==> src/rtl/fetch_buffer.sv <==
// Fetch buffer: registers fetch requests, queues {pc, instr} responses for decode.
// Optional same-cycle bypass into decode when empty: FETCH_BUF_BYPASS_EN.
module fetch_buffer #(
  parameter int XLEN  = 32,
  parameter int DEPTH = 4
) (
  input  logic                     clk,
  input  logic                     rst_n,
  input  logic [XLEN-1:0]          pc,
  input  logic                     instr_read_en,
  input  logic                     branch_taken,
  input  logic [XLEN-1:0]          instr_rdata,
  output logic                     fetch_halt,
  output logic                     id_valid,
  input  logic                     id_ready,
  output logic [XLEN-1:0]          id_instr,
  output logic [XLEN-1:0]          id_pc,
  output logic [$clog2(DEPTH):0]   occupancy
);

  localparam int AW = $clog2(DEPTH);

  typedef struct packed {
    logic [XLEN-1:0] pc;
    logic [XLEN-1:0] instr;
  } entry_t;

  entry_t          mem_q [DEPTH];
  logic [AW-1:0]   rd_ptr_q, rd_ptr_d;
  logic [AW-1:0]   wr_ptr_q, wr_ptr_d;
  logic [AW:0]     occ_q, occ_d;
  logic            req_valid_q, req_valid_d;
  logic [XLEN-1:0] req_pc_q, req_pc_d;

  logic   byp;
  logic   push;
  logic   pop;
  entry_t rsp;
  entry_t head;
  logic [AW+1:0] pend;

  always_comb begin
    rsp = '{pc: req_pc_q, instr: instr_rdata};
`ifdef FETCH_BUF_BYPASS_EN
    byp = (occ_q == '0) && req_valid_q && !branch_taken;
`else
    byp = 1'b0;
`endif
    head     = byp ? rsp : mem_q[rd_ptr_q];
    id_valid = !branch_taken && ((occ_q != '0) || byp);
    pop      = id_valid && id_ready && !byp;
    // a bypassed response that decode takes never touches the array
    push     = req_valid_q && !branch_taken && !(byp && id_ready);
    id_instr = id_valid ? head.instr : '0;
    id_pc    = id_valid ? head.pc : '0;
  end

  // registered-only halt so fetch never sees a path from id_ready
  assign pend       = {1'b0, occ_q} + (AW+2)'(req_valid_q);
  assign fetch_halt = pend >= (AW+2)'(DEPTH);
  assign occupancy  = occ_q;

  always_comb begin
    req_valid_d = instr_read_en;
    req_pc_d    = instr_read_en ? pc : req_pc_q;
    rd_ptr_d    = rd_ptr_q;
    wr_ptr_d    = wr_ptr_q;
    occ_d       = occ_q;
    if (branch_taken) begin
      rd_ptr_d = '0;
      wr_ptr_d = '0;
      occ_d    = '0;
    end else begin
      rd_ptr_d = rd_ptr_q + AW'(pop);
      wr_ptr_d = wr_ptr_q + AW'(push);
      occ_d    = occ_q + (AW+1)'(push) - (AW+1)'(pop);
    end
  end

  always_ff @(posedge clk or negedge rst_n) begin
    if (!rst_n) begin
      rd_ptr_q    <= '0;
      wr_ptr_q    <= '0;
      occ_q       <= '0;
      req_valid_q <= 1'b0;
      req_pc_q    <= '0;
    end else begin
      rd_ptr_q    <= rd_ptr_d;
      wr_ptr_q    <= wr_ptr_d;
      occ_q       <= occ_d;
      req_valid_q <= req_valid_d;
      req_pc_q    <= req_pc_d;
    end
  end

  always_ff @(posedge clk or negedge rst_n) begin
    if (!rst_n) begin
      for (int i = 0; i < DEPTH; i++) mem_q[i] <= '0;
    end else if (push) begin
      mem_q[wr_ptr_q] <= rsp;
    end
  end

endmodule

==> config.mk <==
export PLATFORM = ihp-sg13g2
export DESIGN_NAME = fetch_buffer
export DESIGN_NICKNAME = d
export VERILOG_FILES = /design/src/rtl/fetch_buffer.sv
export SDC_FILE = /design/constraint.sdc
export NUM_CORES = 1
export LEC_CHECK = 0
export BUFFER_PORTS_ARGS = -buffer_cell sg13g2_buf_2
export CORE_MARGIN = 30
export CORE_UTILIZATION = 58
export CTS_CLUSTER_DIAMETER = 30
export DETAILED_ROUTE_END_ITERATION = 6
export HOLD_SLACK_MARGIN = 0.06
export PLACE_DENSITY = 0.78
export SLEW_MARGIN = 0
export SYNTH_ARGS = -nofsm -noshare
export SYNTH_HDL_FRONTEND = slang
export SYNTH_SLANG_ARGS = --single-unit
==> constraint.sdc <==
create_clock -name clk -period 1.36 [get_ports clk]
set_clock_uncertainty 0.1 [all_clocks]
set_input_delay 0.204 -clock clk [delete_from_list [all_inputs] [get_ports clk]]
set_output_delay 0.204 -clock clk [all_outputs]
set_load 0.03 [all_outputs]
==> Yosys cells after proc, flatten, opt, wreduce, memory -nomap -nowiden <==
Index checks and enable logic that the tools add are counted.
{ "word_totals": {"ff_bits": 296, "latchBits": 0, "ram_bits": 0, "mem_bits_ro": 0, "word_cells": 41, "memories": 0} }
{ "classes": {"addsub": 5, "multipliers": 0, "div_mod_pow": 0, "magnitude_cmp": 4, "n_eq_ne": 0, "shifts": 0, "muxes": 11, "bitwise": 2, "reduce_logical": 6} }
{ "ops": {"columns": ["operator", "n"], "rows": [
  ["256-bit bitwise mux", 1],
  ["64-bit two-way mux", 3],
  ["64-bit binary-select mux with 2-bit select", 1],
  ["64-bit demux with 2-bit select", 1],
  ["32-bit two-way mux", 2],
  ["3-bit greater-or-equal comparator, second input constant", 2],
  ["2-bit NOT with 3-bit output", 2],
  ["2-bit by 1-bit adder with 2-bit output", 2],
  ["3-bit by 1-bit adder with 4-bit output", 1],
  ["4-bit by 3-bit greater-or-equal comparator with 1-bit output, second input constant", 1],
  ["1-bit logical AND", 4],
  ["2-bit two-way mux", 2],
  ["3-bit by 1-bit adder with 3-bit output", 1],
  ["3-bit by 1-bit less-than comparator with 1-bit output, second input constant", 1],
  ["3-bit two-way mux", 1],
  ["3-bit nonzero test", 1],
  ["3-bit by 1-bit subtractor with 3-bit output", 1],
  ["1-bit logical NOT", 1]
]} }

==> Depth between registers and ports, before layout <==
Gate-level depths: netlist of the first run.
{ "logic_depth": {"depth_word": 6, "depth_mapped": 6, "depth_no_buf": 4} }

==> Worst setup path before layout of the first run <==
No wires, ideal clock.
{ "synth_path": {"path_type": "register to output", "startpoint": "register occ_q[1] (netlist: occupancy[1])", "endpoint": "output port id_pc[22]", "t_arrival_ns": 0.956, "required_time_ns": 1.056, "path_slack_ns": 0.100, "path_stages_with_launch": 6, "cell_sequence": "dfrbpq_1 > buf_2 > nor3_2 > nor2_1 > buf_1 > and2_1"} }
{ "synth_via": {"elab_chain_cells": 3} }
{ "synth_lines": {"columns": ["element", "line", "rtl"], "rows": [
  ["start: declaration", "31", "logic [AW:0] occ_q, occ_d;"],
  ["start signal: assignment", "84", "occ_q <= '0;"],
  ["start signal: assignment", "90", "occ_q <= occ_d;"],
  ["3-bit nonzero test", "50", "id_valid = !branch_taken && ((occ_q != '0) || byp);"],
  ["1-bit logical AND", "50", null],
  ["net id_valid", "14", "output logic id_valid,"],
  ["32-bit two-way mux", "55", "id_pc = id_valid ? head.pc : '0;"],
  ["end: declaration", "17", "output logic [XLEN-1:0] id_pc,"]
]} }
The timed path passes the listed nets, and every way through them passes these cells.

==> Worst setup path in the final report of the first run <==
{ "layout_path": {"startpoint": "register occ_q[1] (netlist: occupancy[1])", "endpoint": "output port id_pc[26]"} }
{ "layout_via": {"elab_chain_cells": 3} }
{ "layout_lines": {"columns": ["element", "line"], "rows": [
  ["3-bit nonzero test", "50"],
  ["1-bit logical AND", "50"],
  ["32-bit two-way mux", "55"]
]} }
No other way between the ends.

==> metrics.md, run 1 <==
| Metric | Value |
|---|---|
| Grt total ovfl | `0` |
| Vias in the first global route | `approximately 9,300` |
| Max-capacitance violation count | `0` |
| Run status | `complete, but fails checks` |
| Pre-antenna DRT Iters | `4` |
| Iter 0 DRT Violations | `327` |
| Share of cells above drive strength 1 | `32.5%` |
| Worst-Skew Late Latency | `0.39 ns` |
| Worst vdd ir | `23.2 mV` |
| Static Leakage | `937 nW` |
| Worst Hold Class | `input pin to register` |
| Fin crit share | `115%` |
| Synth Net Count | `882` |
| Clk buf depth | `3` |
| Finish-stage setup viols | `66` |
| Well tap count | `0` |
| Via density per instance | `6.57` |
| Total CTS buffers | `95` |
| Max-fanout violation count | `1` |
| Post-DP HPWL | `~31 mm` |
| Final Hold Fails | `0` |
| IO buf count | `137` |
| Die X | `266 um` |
| Multiplexer share of the synthesized area | `31.4%` |
| Critical path endpoint category | `output port` |
| Simple-gate share of the synthesized area | `3.41%` |
| First-pass GRT wire length | `between 70 and 80 mm` |
| Starting Density | `58.5%` |
| Xor and xnor fraction of the mapped netlist area | `less than 1%` |
| Die area | `just over 70,000 um2` |
| CTS Root Cell | `buf_8` |
| Row count | `54` |
| Max-slew violation count | `0` |
| Largest family of logic cells by synthesized area | `multiplexers` |
| Final worst slack | `-0.203 ns` |
| Clk pin slew, worst setup/hold paths | `0.02 ns` |
| Metal2 Routed Length | `around 30 mm` |
| Total GRT Usage | `between 9 and 10%` |
| Yosys cell types | `26` |
| Drt drc | `0` |
| Pwr dens | `1030 nW/um2` |
| WS Path Type | `register to output port` |
| Htree depth | `4` |
| Register area share after synthesis | `59.2%` |
| Die Ht | `266 um` |
| Slew of the pin with the lowest slew margin | `0.274 ns` |
| Tmin final | `1.56 ns` |
| WP data required | `1.06 ns` |
| Synthesis Warnings | `1` |
| Syn Area/Cell | `30.1 um2` |
| ANT cells | `0` |
| Crit-path max FO | `7` |
| Hold slack | `0.140 ns` |
| Final ANT Viol Nets | `0` |
| Synthesized area | `24,500 um2` |
| Area growth syn-to-layout | `39.3%` |
| Number of synthesized register bits | `between 200 and 300` |
| Failing checks | `max-fanout violations, negative setup slack` |
| WL Metal4 | `around 650 um` |
| CTS sink count | `296` |
| Nets | `1,308` |
| Ports | `138` |
| WL/cell | `39.0 um` |
| GP Congestion | `0.503` |
| Largest net degree at the start of global routing | `17` |
| Cells after Synth | `813` |
| Core Area | `41,800 um2` |
| Initial antenna violation count | `0` |
| Unrepaired setup endpoints after global routing | `yes` |
| Compound-cell area share of the yosys netlist | `less than 1%` |
| Arrival @ worst endpoint | `approximately 1.3 ns` |
| CP startpoint kind | `register` |
| Max Clk Rate | `0.640 GHz` |
| Max_slew headroom | `89.1%` |
| WL Metal3 | `20.0 mm` |
| CTS tree | `done` |
| Drt total wl | `50.5 mm` |
| Worst slack, placed | `0.00260 ns` |
| Total number of vias | `8,517` |
where the power goes:
group / switching [mW] / total (mW) / internal, mW
registers: 1.01 / 16.0 / 15.0
logic: 1.32 / 3.90 / 2.57
clock network: 4.07 / 15.3 / 11.2
total: 6.41 / 35.2 / 28.8
flip-flops by register name, indices dropped and copies added (netlist names):
signal and flops:
wr_ptr_q 2, req_pc_q 32, mem_q 256, rd_ptr_q 2, occupancy 3, req_valid_q 1
stage by stage:
step / instances / TNS, ns / power, mW / area, um2 / utilization (%)
2_1_floorplan: 813 / 0 / 18.1 / 24500 / -
3_3_place_gp: 1053 / 0 / 19.1 / 26400 / 63.0
3_5_place_dp: 1054 / 0 / 19.2 / 26400 / 63.0
4_1_cts: 1284 / -13.34 / 34.9 / 33700 / 80.5
5_1_grt: 1296 / -16.51 / 36.0 / 34100 / 81.6
6_report: 1296 / -10.74 / 35.2 / 34100 / 81.6
per-layer routing:
| layer | vias to the layer above | track usage, % | part of all wire (%) |
|---|---|---|---|
| Metal5 | - | 0 | 0 |
| Metal4 | 0 | 0.192 | 1.3 |
| Metal3 | 116 | 13.2 | 40 |
| Metal2 | 4184 | 24.7 | 59 |
| Metal1 | 4217 | - | - |
timing repair:
item	4_1_cts	5_1_grt
gates cloned	0	0
endpoints found under the hold margin	169	0
hold buffers	70	0
endpoints found under the setup margin	66	81
setup buffers	10	13
pin swaps	31	22
gates resized for setup	155	47
worst max-delay path, cell delays in order, from the launching register on:
cell and delay (ns):
dfrbpq_2 0.18, nor3_2 0.12, nor2_2 0.10, buf_8 0.11, buf_16 0.08, buf_16 0.07
and2_2 0.10, buf_8 0.09
layout by cell type (no fill, tap or decap), drive strengths merged:
master       netlist  routed
and2              65      65
nand3b             2       2
nand2b             1       1
xor2               2       2
inv                4      48
mux2             289     289
xnor2              4       4
and3               1       1
nor4               2       2
a22oi              1       1
dlygate4sd3        0      70
dfrbpq           296     296
nor2b              2       2
a21o               1       1
a21oi              3       3
mux4              64      64
nor2              10      10
nor3               4       4
buf               59     428
o21ai              1       1
nand2              2       2
path summary, 6_finish.rpt:
path | start | to | slack, ns | cells after the start
max reg2reg | occupancy[1] | occupancy[1] | 0.07 | 7
min reg2reg | mem_q[213] | mem_q[213] | 0.21 | 1
min | instr_read_en | req_pc_q[29] | 0.14 | 3
max in group asynchronous | rst_n | mem_q[11] | 0.13 | 6
max | occupancy[1] | id_pc[26] | -0.20 | 7
min in group asynchronous | rst_n | mem_q[101] | 0.34 | 2
kinds of logic after synthesis:
logic type,count (synthesis)
multiplexers,353
flip-flops,296
AND/OR/NAND/NOR,89
buffers and inverters,63
AO/OA/AOI/OAI,6
XOR/XNOR,6
synthesized netlist by cell type, drive strengths merged:
| library cell | number | area share, % |
|---|---|---|
| a21o | 1 | 0.052 |
| a21oi | 3 | 0.11 |
| a22oi | 1 | 0.044 |
| and2 | 65 | 2.4 |
| and3 | 1 | 0.052 |
| buf | 59 | 5.3 |
| dfrbpq | 296 | 59 |
| inv | 4 | 0.089 |
| mux2 | 289 | 21 |
| mux4 | 64 | 10 |
| nand2 | 2 | 0.059 |
| nand2b | 1 | 0.059 |
| nand3b | 2 | 0.10 |
| nor2 | 10 | 0.33 |
| nor2b | 2 | 0.074 |
| nor3 | 4 | 0.24 |
| nor4 | 2 | 0.089 |
| o21ai | 1 | 0.037 |
| xnor2 | 4 | 0.24 |
| xor2 | 2 | 0.12 |
area by class of cell:
class                   instances  area (um2)
clock buffers                 110        4730
clock inverters                44         307
fillers                      1142        7710
inverters                       4        21.8
multi-input cells             454        8710
flip-flops and latches        296       14500
repair buffers                388        5850
Power figures use the tool's default switching activity.
==> inputs of run 2 (changes only) <==
--- a/config.mk
+++ b/config.mk
@@ -5,13 +5,14 @@
 export SDC_FILE = /design/constraint.sdc
 export NUM_CORES = 1
 export LEC_CHECK = 0
+export ABC_AREA = 1
 export BUFFER_PORTS_ARGS = -buffer_cell sg13g2_buf_2
 export CORE_MARGIN = 30
-export CORE_UTILIZATION = 58
+export CORE_UTILIZATION = 59
 export CTS_CLUSTER_DIAMETER = 30
 export DETAILED_ROUTE_END_ITERATION = 6
 export HOLD_SLACK_MARGIN = 0.06
-export PLACE_DENSITY = 0.78
+export PLACE_DENSITY = 0.79
 export SLEW_MARGIN = 0
 export SYNTH_ARGS = -nofsm -noshare
 export SYNTH_HDL_FRONTEND = slang
==> metrics.md, run 2 <==
| Metric | Value |
|---|---|
| Run status | `complete, but fails checks` |
| Failing checks | `max-fanout violations, negative setup slack` |
| Total CTS buffers | `89 (-6.3%)` |
| Slew of the pin with the lowest slew margin | `0.261 ns (-0.0122 ns)` |
| WP data required | `1.06 ns (about the same)` |
| Simple-gate share of the synthesized area | `16.3% (+13 points)` |
| ANT cells | `0 (unchanged)` |
| Multiplexer share of the synthesized area | `0% (-31 points)` |
| Synthesized area | `25,200 um2 (+2.8%)` |
| Total GRT Usage | `12.5% (+3.3 points)` |
| Row count | `54 (unchanged)` |
| Worst setup path end | `id_pc[30]` |
| Share of cells above drive strength 1 | `26.2% (-6.3 points)` |
| Die area | `71,000 um2 (+0.78%)` |
| Critical Path Source | `rd_ptr_q[0]` |
| CTS sink count | `296 (unchanged)` |
| Commonest non-fill, non-tap cell in the layout | `o21ai_1` |
| Most frequent cells in the layout | `o21ai_1, dfrbpq_1, nand2_1` |
| R2R Setup Slk | `-0.01 ns (-0.08 ns)` |
| FF-to-FF End | `mem_q[82]` |
| Nets | `2,097 (+60%)` |
| Starting Density | `59.9% (+1.3 points)` |
| Largest Register | `mem_q` |
| Initial antenna violation count | `0 (unchanged)` |
| Clk buf depth | `3 (unchanged)` |
| Worst r2r src | `req_valid_q` |
| Grt total ovfl | `0 (unchanged)` |
| Slowest CP cell | `dfrbpq_2` |
| Pre-antenna DRT Iters | `5 (+1)` |
| Well tap count | `0 (unchanged)` |
| Vias in the first global route | `13,473 (+46%)` |
| Max Clk Rate | `0.593 GHz (-7.3%)` |
| Ys flop type | `dfrbpq_1` |
| Fin crit share | `124% (+9.1 points)` |
| GP Congestion | `0.520 (+3.3%)` |
| R2r worst-path depth | `10 (+3)` |
| Max_slew headroom | `89.6% (+0.49 points)` |
| Worst-Skew Late Latency | `0.40 ns (about the same)` |
| Commonest cells post-synth | `o21ai_1, dfrbpq_1, nand2_1` |
| Hold slack | `0.146 ns (+0.00623 ns)` |
| CP max stage delay | `0.24 ns (+0.06 ns)` |
| Multi-input gate area | `9030 um2 (+3.6%)` |
| Arrival @ worst endpoint | `1.38 ns (+0.12 ns)` |
| Worst slack, placed | `0.00367 ns (+0.00107 ns)` |
| Unrepaired setup endpoints after global routing | `yes` |
| Final worst slack | `-0.326 ns (-0.124 ns)` |
| # fillers | `1,058 (-7.4%)` |
| Synthesis Warnings | `1 (unchanged)` |
| Synth area leaders | `dfrbpq_1, o21ai_1, nand2_1` |
| Static Leakage | `817 nW (-13%)` |
| Worst vdd ir | `31.1 mV (+34%)` |
| Die X | `267 um (+0.39%)` |
| Pwr dens | `955 nW/um2 (-7.5%)` |
| Largest family of logic cells by synthesized area | `compound AO/OA/AOI/OAI gates` |
| Drt drc | `0 (unchanged)` |
| Compound-cell area share of the yosys netlist | `17.6% (+17 points)` |
| Syn Area/Cell | `16.3 um2 (-46%)` |
| Post-DP HPWL | `38.3 mm (+22%)` |
| First-pass GRT wire length | `105 mm (+42%)` |
| Max-slew violation count | `0 (unchanged)` |
| Final ANT Viol Nets | `0 (unchanged)` |
| Cells after Synth | `1,547 (+90%)` |
| Finish-stage setup viols | `66 (unchanged)` |
| Core Area | `42,000 um2 (+0.47%)` |
| Ports | `138 (unchanged)` |
| Drt total wl | `77.1 mm (+52%)` |
| WL/cell | `37.1 um (-4.9%)` |
| Number of synthesized register bits | `296 (unchanged)` |
| Htree depth | `4 (unchanged)` |
| Area growth syn-to-layout | `45.1%` |
| WS Path Type | `register to output port` |
| CTS Root Cell | `buf_8` |
| Tmin final | `1.69 ns (+0.124 ns)` |
| Sequential cell area | `14,500 um2 (about the same)` |
| CP Buf/Inv Count | `4 (unchanged)` |
| Crit path cell chain | `inv_8, buf_8, buf_4, a21oi_2, o21ai_1, a21oi_2, buf_8` |
| WP depth | `7 (unchanged)` |
| Yosys top cell area share | `57.6% (-1.6 points)` |
| Most numerous cell in the Yosys netlist | `o21ai_1` |
| CTS tree | `done` |
| CP startpoint kind | `register` |
| IO buf count | `137 (unchanged)` |
| Yosys cell types | `23 (-12%)` |
| Largest net degree at the start of global routing | `17 (unchanged)` |
| Critical path endpoint category | `output port` |
| Total number of vias | `14,908 (+75%)` |
| Finished Core Util | `86.9% (+5.3 points)` |
| Die Ht | `267 um (+0.39%)` |
| Worst Hold Class | `input pin to register` |
| Iter 0 DRT Violations | `1,809 (+450%)` |
| Max-capacitance violation count | `0 (unchanged)` |
| Via density per instance | `7.17 (+9.1%)` |
| Clk pin slew, worst setup/hold paths | `0.02 ns (about the same)` |
| Crit-path max FO | `8 (+1)` |
| Cell taking the most area after synthesis | `dfrbpq_1` |
| Max reg flops | `256 (unchanged)` |
| Max-fanout violation count | `1 (unchanged)` |
| Register area share after synthesis | `57.6% (-1.6 points)` |
| CP delay by family, top | `buffers and inverters` |
| Xor and xnor fraction of the mapped netlist area | `0.115% (-0.24 points)` |
| Final Hold Fails | `0 (unchanged)` |
| Synth Net Count | `1,616 (+83%)` |
-- run 2: cell type report --
class / instances / area share [%]
multi-input cells: 998 / 24.7
inverters: 138 / 2.17
repair buffers: 505 / 20.0
clock inverters: 36 / 0.715
clock buffers: 106 / 12.6
flip-flops and latches: 296 / 39.7
-- run 2: cell families after synthesis --
kind of cell           count (synthesis)
AND/OR/NAND/NOR                      507
AO/OA/AOI/OAI                        489
flip-flops                           296
buffers and inverters                253
XOR/XNOR                               2
-- run 2: worst register-to-register path: stages, from the launching register on --
cell	delay, ns
dfrbpq_1	0.19
inv_2	0.05
nor2_2	0.10
inv_2	0.06
nor2_2	0.08
nand2_2	0.08
buf_8	0.10
buf_4	0.10
buf_2	0.14
nand2_1	0.10
o21ai_1	0.13
-- run 2: stage by stage --
| step | setup TNS, ns | std cells | power [mW] | cell area [um2] |
|---|---|---|---|---|
| floorplan | 0 | 1547 | 16.8 | 25200 |
| global placement | 0 | 1836 | 17.9 | 27900 |
| detailed placement | 0 | 1837 | 18.1 | 27900 |
| CTS | -15.08 | 2068 | 33.7 | 35500 |
| global route | -22.59 | 2079 | 35.6 | 36500 |
| finish | -16.83 | 2079 | 34.9 | 36500 |
-- run 2: timing repair --
action	4_1_cts	5_1_grt
hold buffers	70	1
setup buffers	19	18
resized for setup	209	112
pin swaps	49	38
endpoints found under the setup margin	65	85
hold endpoints to repair	171	1
-- run 2: per-layer routing --
layer | wire [um] | share of wire, % | up-vias | GRT usage (%)
Metal2 | 39900 | 52 | 7260 | 35.2
Metal3 | 27300 | 35 | 1286 | 15.6
Metal5 | 46 | 0.060 | - | 0
Metal4 | 9830 | 13 | 6 | 1.58
Metal1 | - | - | 6356 | -
-- run 2: power breakdown --
group          internal, mW  switching, mW
Combinational          2.14           2.70
Sequential             14.2          0.758
Clock                  10.9           4.18
-- run 2: worst min-delay path by stage --
| stage | startpoint | end | slack, ns | cells past startpoint |
|---|---|---|---|---|
| 4_1_cts | branch_taken | rd_ptr_q[1] | 0.09 | 5 |
| 5_1_grt | branch_taken | mem_q[191] | 0.13 | 5 |
| 6_report | branch_taken | mem_q[191] | 0.15 | 5 |
| 2_1_floorplan | instr_read_en | req_valid_q | 0.14 | 0 |
| 3_3_place_gp | mem_q[200] | mem_q[200] | 0.17 | 2 |
| 3_5_place_dp | mem_q[135] | mem_q[135] | 0.18 | 2 |
==> inputs of run 3 (changes only) <==
--- a/config.mk
+++ b/config.mk
@@ -7,7 +7,7 @@
 export LEC_CHECK = 0
 export ABC_AREA = 1
 export BUFFER_PORTS_ARGS = -buffer_cell sg13g2_buf_2
-export CORE_MARGIN = 30
+export CORE_MARGIN = 20
 export CORE_UTILIZATION = 59
 export CTS_CLUSTER_DIAMETER = 30
 export DETAILED_ROUTE_END_ITERATION = 6
==> metrics.md, run 3 (synthesis gave the netlist of run 2 again) <==
| Metric | Value |
|---|---|
| Drt drc | `0 (unchanged)` |
| Slew of the pin with the lowest slew margin | `0.257 ns (-0.00460 ns)` |
| Drt total wl | `78.2 mm (+1.5%)` |
| Worst vdd ir | `42.4 mV (+36%)` |
| Dpl cell area | `27,800 um2 (-0.53%)` |
| Crit path cell chain | `buf_8, buf_16, buf_16, nand2b_1, nand3_1, a21oi_2, buf_8` |
| WS Path Type | `register to output port` |
| WL Metal3 | `27.1 mm (-0.86%)` |
| Row count | `53 (-1.9%)` |
| # fillers | `916 (-13%)` |
| Run status | `complete, but fails checks` |
| Pwr dens | `966 nW/um2 (+1.2%)` |
| Final worst slack | `-0.396 ns (-0.0701 ns)` |
| CTS sink count | `296 (unchanged)` |
| Commonest non-fill, non-tap cell in the layout | `o21ai_1` |
| Critical Path Source | `rd_ptr_q[0]` |
| IO buf count | `137 (unchanged)` |
| Htree depth | `4 (unchanged)` |
| Largest Register | `mem_q` |
| Total GRT Usage | `14.7% (+2.2 points)` |
| Worst Hold Class | `input pin to register` |
| Failing checks | `max-fanout violations, negative setup slack` |
| Ports | `138 (unchanged)` |
| CTS Root Cell | `buf_8` |
| Total CTS buffers | `90 (+1.1%)` |
| Multi-input gate area | `9040 um2 (+0.12%)` |
| Setup TNS | `-17.15 ns (-0.320 ns)` |
| Area growth syn-to-layout | `47.7%` |
| Nets | `2,110 (+0.62%)` |
| CTS tree | `done` |
| Finish-stage setup viols | `73 (+11%)` |
| Well tap count | `0 (unchanged)` |
| Worst r2r src | `req_valid_q` |
| CP startpoint kind | `register` |
| Max_slew headroom | `89.8% (+0.18 points)` |
| Tmin final | `1.76 ns (+0.0701 ns)` |
| Metal2 Routed Length | `39.5 mm (-0.82%)` |
| Die Ht | `247 um (-7.5%)` |
| Arrival @ worst endpoint | `1.45 ns (+0.07 ns)` |
| Post-DP HPWL | `37.2 mm (-2.8%)` |
| Core Area | `41,300 um2 (-1.9%)` |
| WP data required | `1.06 ns (about the same)` |
| First-pass GRT wire length | `104 mm (-0.34%)` |
| Grt total ovfl | `0 (unchanged)` |
| Share of cells above drive strength 1 | `26.9% (+0.69 points)` |
| Static Leakage | `758 nW (-7.2%)` |
| Sequential cell area | `14,500 um2 (about the same)` |
| Final Cell Area | `37,200 um2 (+1.8%)` |
| Layout Cells excl Fill | `2,100 (+1.0%)` |
| Crit-path max FO | `8 (unchanged)` |
| Slowest CP cell | `dfrbpq_2` |
| Initial antenna violation count | `0 (unchanged)` |
| Total number of vias | `15,119 (+1.4%)` |
| GP Congestion | `0.509 (-2.0%)` |
| Largest net degree at the start of global routing | `17 (unchanged)` |
| Clk pin slew, worst setup/hold paths | `0.02 ns (about the same)` |
| Fin crit share | `129% (+5.2 points)` |
| Max-slew violation count | `0 (unchanged)` |
| Most frequent cells in the layout | `o21ai_1, dfrbpq_1, nand2_1` |
| WL/cell | `37.2 um (+0.45%)` |
| Final ANT Viol Nets | `0 (unchanged)` |
| Unrepaired setup endpoints after global routing | `yes` |
| Worst-Skew Late Latency | `0.41 ns (about the same)` |
| Starting Density | `61.0% (+1.1 points)` |
| Critical path endpoint category | `output port` |
| Worst hold start | `instr_read_en` |
| ANT cells | `0 (unchanged)` |
| WL Metal4 | `11.4 mm (+16%)` |
| Pre-antenna DRT Iters | `5 (unchanged)` |
| Vias in the first global route | `13,565 (+0.68%)` |
| Via density per instance | `7.20 (+0.40%)` |
| Iter 0 DRT Violations | `1,694 (-6.4%)` |
| Placed insts | `1,847 (+0.54%)` |
| Final Hold Fails | `0 (unchanged)` |
| Die X | `247 um (-7.5%)` |
| CP max stage delay | `0.22 ns (-0.02 ns)` |
| Max-capacitance violation count | `0 (unchanged)` |
| Clk buf depth | `3 (unchanged)` |
| Max reg flops | `256 (unchanged)` |
| Max Clk Rate | `0.569 GHz (-4.0%)` |
| Max-fanout violation count | `1 (unchanged)` |
| R2R Setup Slk | `-0.03 ns (-0.02 ns)` |
| Die area | `60,800 um2 (-14%)` |
## run 3: cell types whose count changed in the layout (fill, tap and decap cells not counted), moves of 6 or more
cell    before  now
buf_8       92  114
buf_2      144  150
buf_4       57   37
inv_2       12   21
inv_4       11    4
buf_16     123  130
## run 3: layer usage
layer | share of wire [%] | track usage (%)
Metal2 | 51 | 41.0
Metal4 | 15 | 2.08
Metal5 | 0.23 | 0.0396
Metal3 | 35 | 18.4
## run 3: timing repair
item / in CTS / in global routing
hold buffers: 72 / 1
resized for setup: 248 / 147
setup endpoints to repair: 65 / 95
hold endpoints to repair: 168 / 1
pin swaps: 77 / 41
setup buffers: 15 / 17
## run 3: through the flow
stage          utilization (%)  hold slack, ns  worst slack (ns)  power [mW]
2_1_floorplan                -           0.136             0.122        16.8
3_3_place_gp              67.4           0.175            0.0491        17.9
3_5_place_dp              67.4           0.178            0.0117        18.0
4_1_cts                   87.1          0.0604            -0.290        34.6
5_1_grt                   90.1          0.0713            -0.444        36.6
6_report                  90.1           0.102            -0.396        35.9
## run 3: critical path: cells and delay by family, from the launching register on
kind	cells	cell delay (ns)
compound gates	1	0.19
flops	1	0.22
simple gates	2	0.23
buf+inv	4	0.41
## run 3: final cells by class
| cell class | count | share of cell area (%) |
|---|---|---|
| inverters | 138 | 2.13 |
| clock inverters | 37 | 0.664 |
| clock buffers | 114 | 13.1 |
| flip-flops and latches | 296 | 39.0 |
| multi-input cells | 998 | 24.3 |
| repair buffers | 517 | 20.7 |
## run 3: worst paths after layout
| check | endpoint | cells after the start |
|---|---|---|
| setup / recovery | id_instr[13] | 7 |
| hold / removal | req_pc_q[5] | 4 |
| setup reg to reg | mem_q[82] | 8 |
| hold reg to reg | mem_q[229] | 2 |
| max in group asynchronous | mem_q[193] | 5 |
| min in group asynchronous | mem_q[142] | 2 |
## run 3: report_power, final
group          internal (mW)  switching (mW)
Sequential              14.2           0.767
Clock                   11.6            4.34
Combinational           2.36            2.74
Total                   28.1            7.85
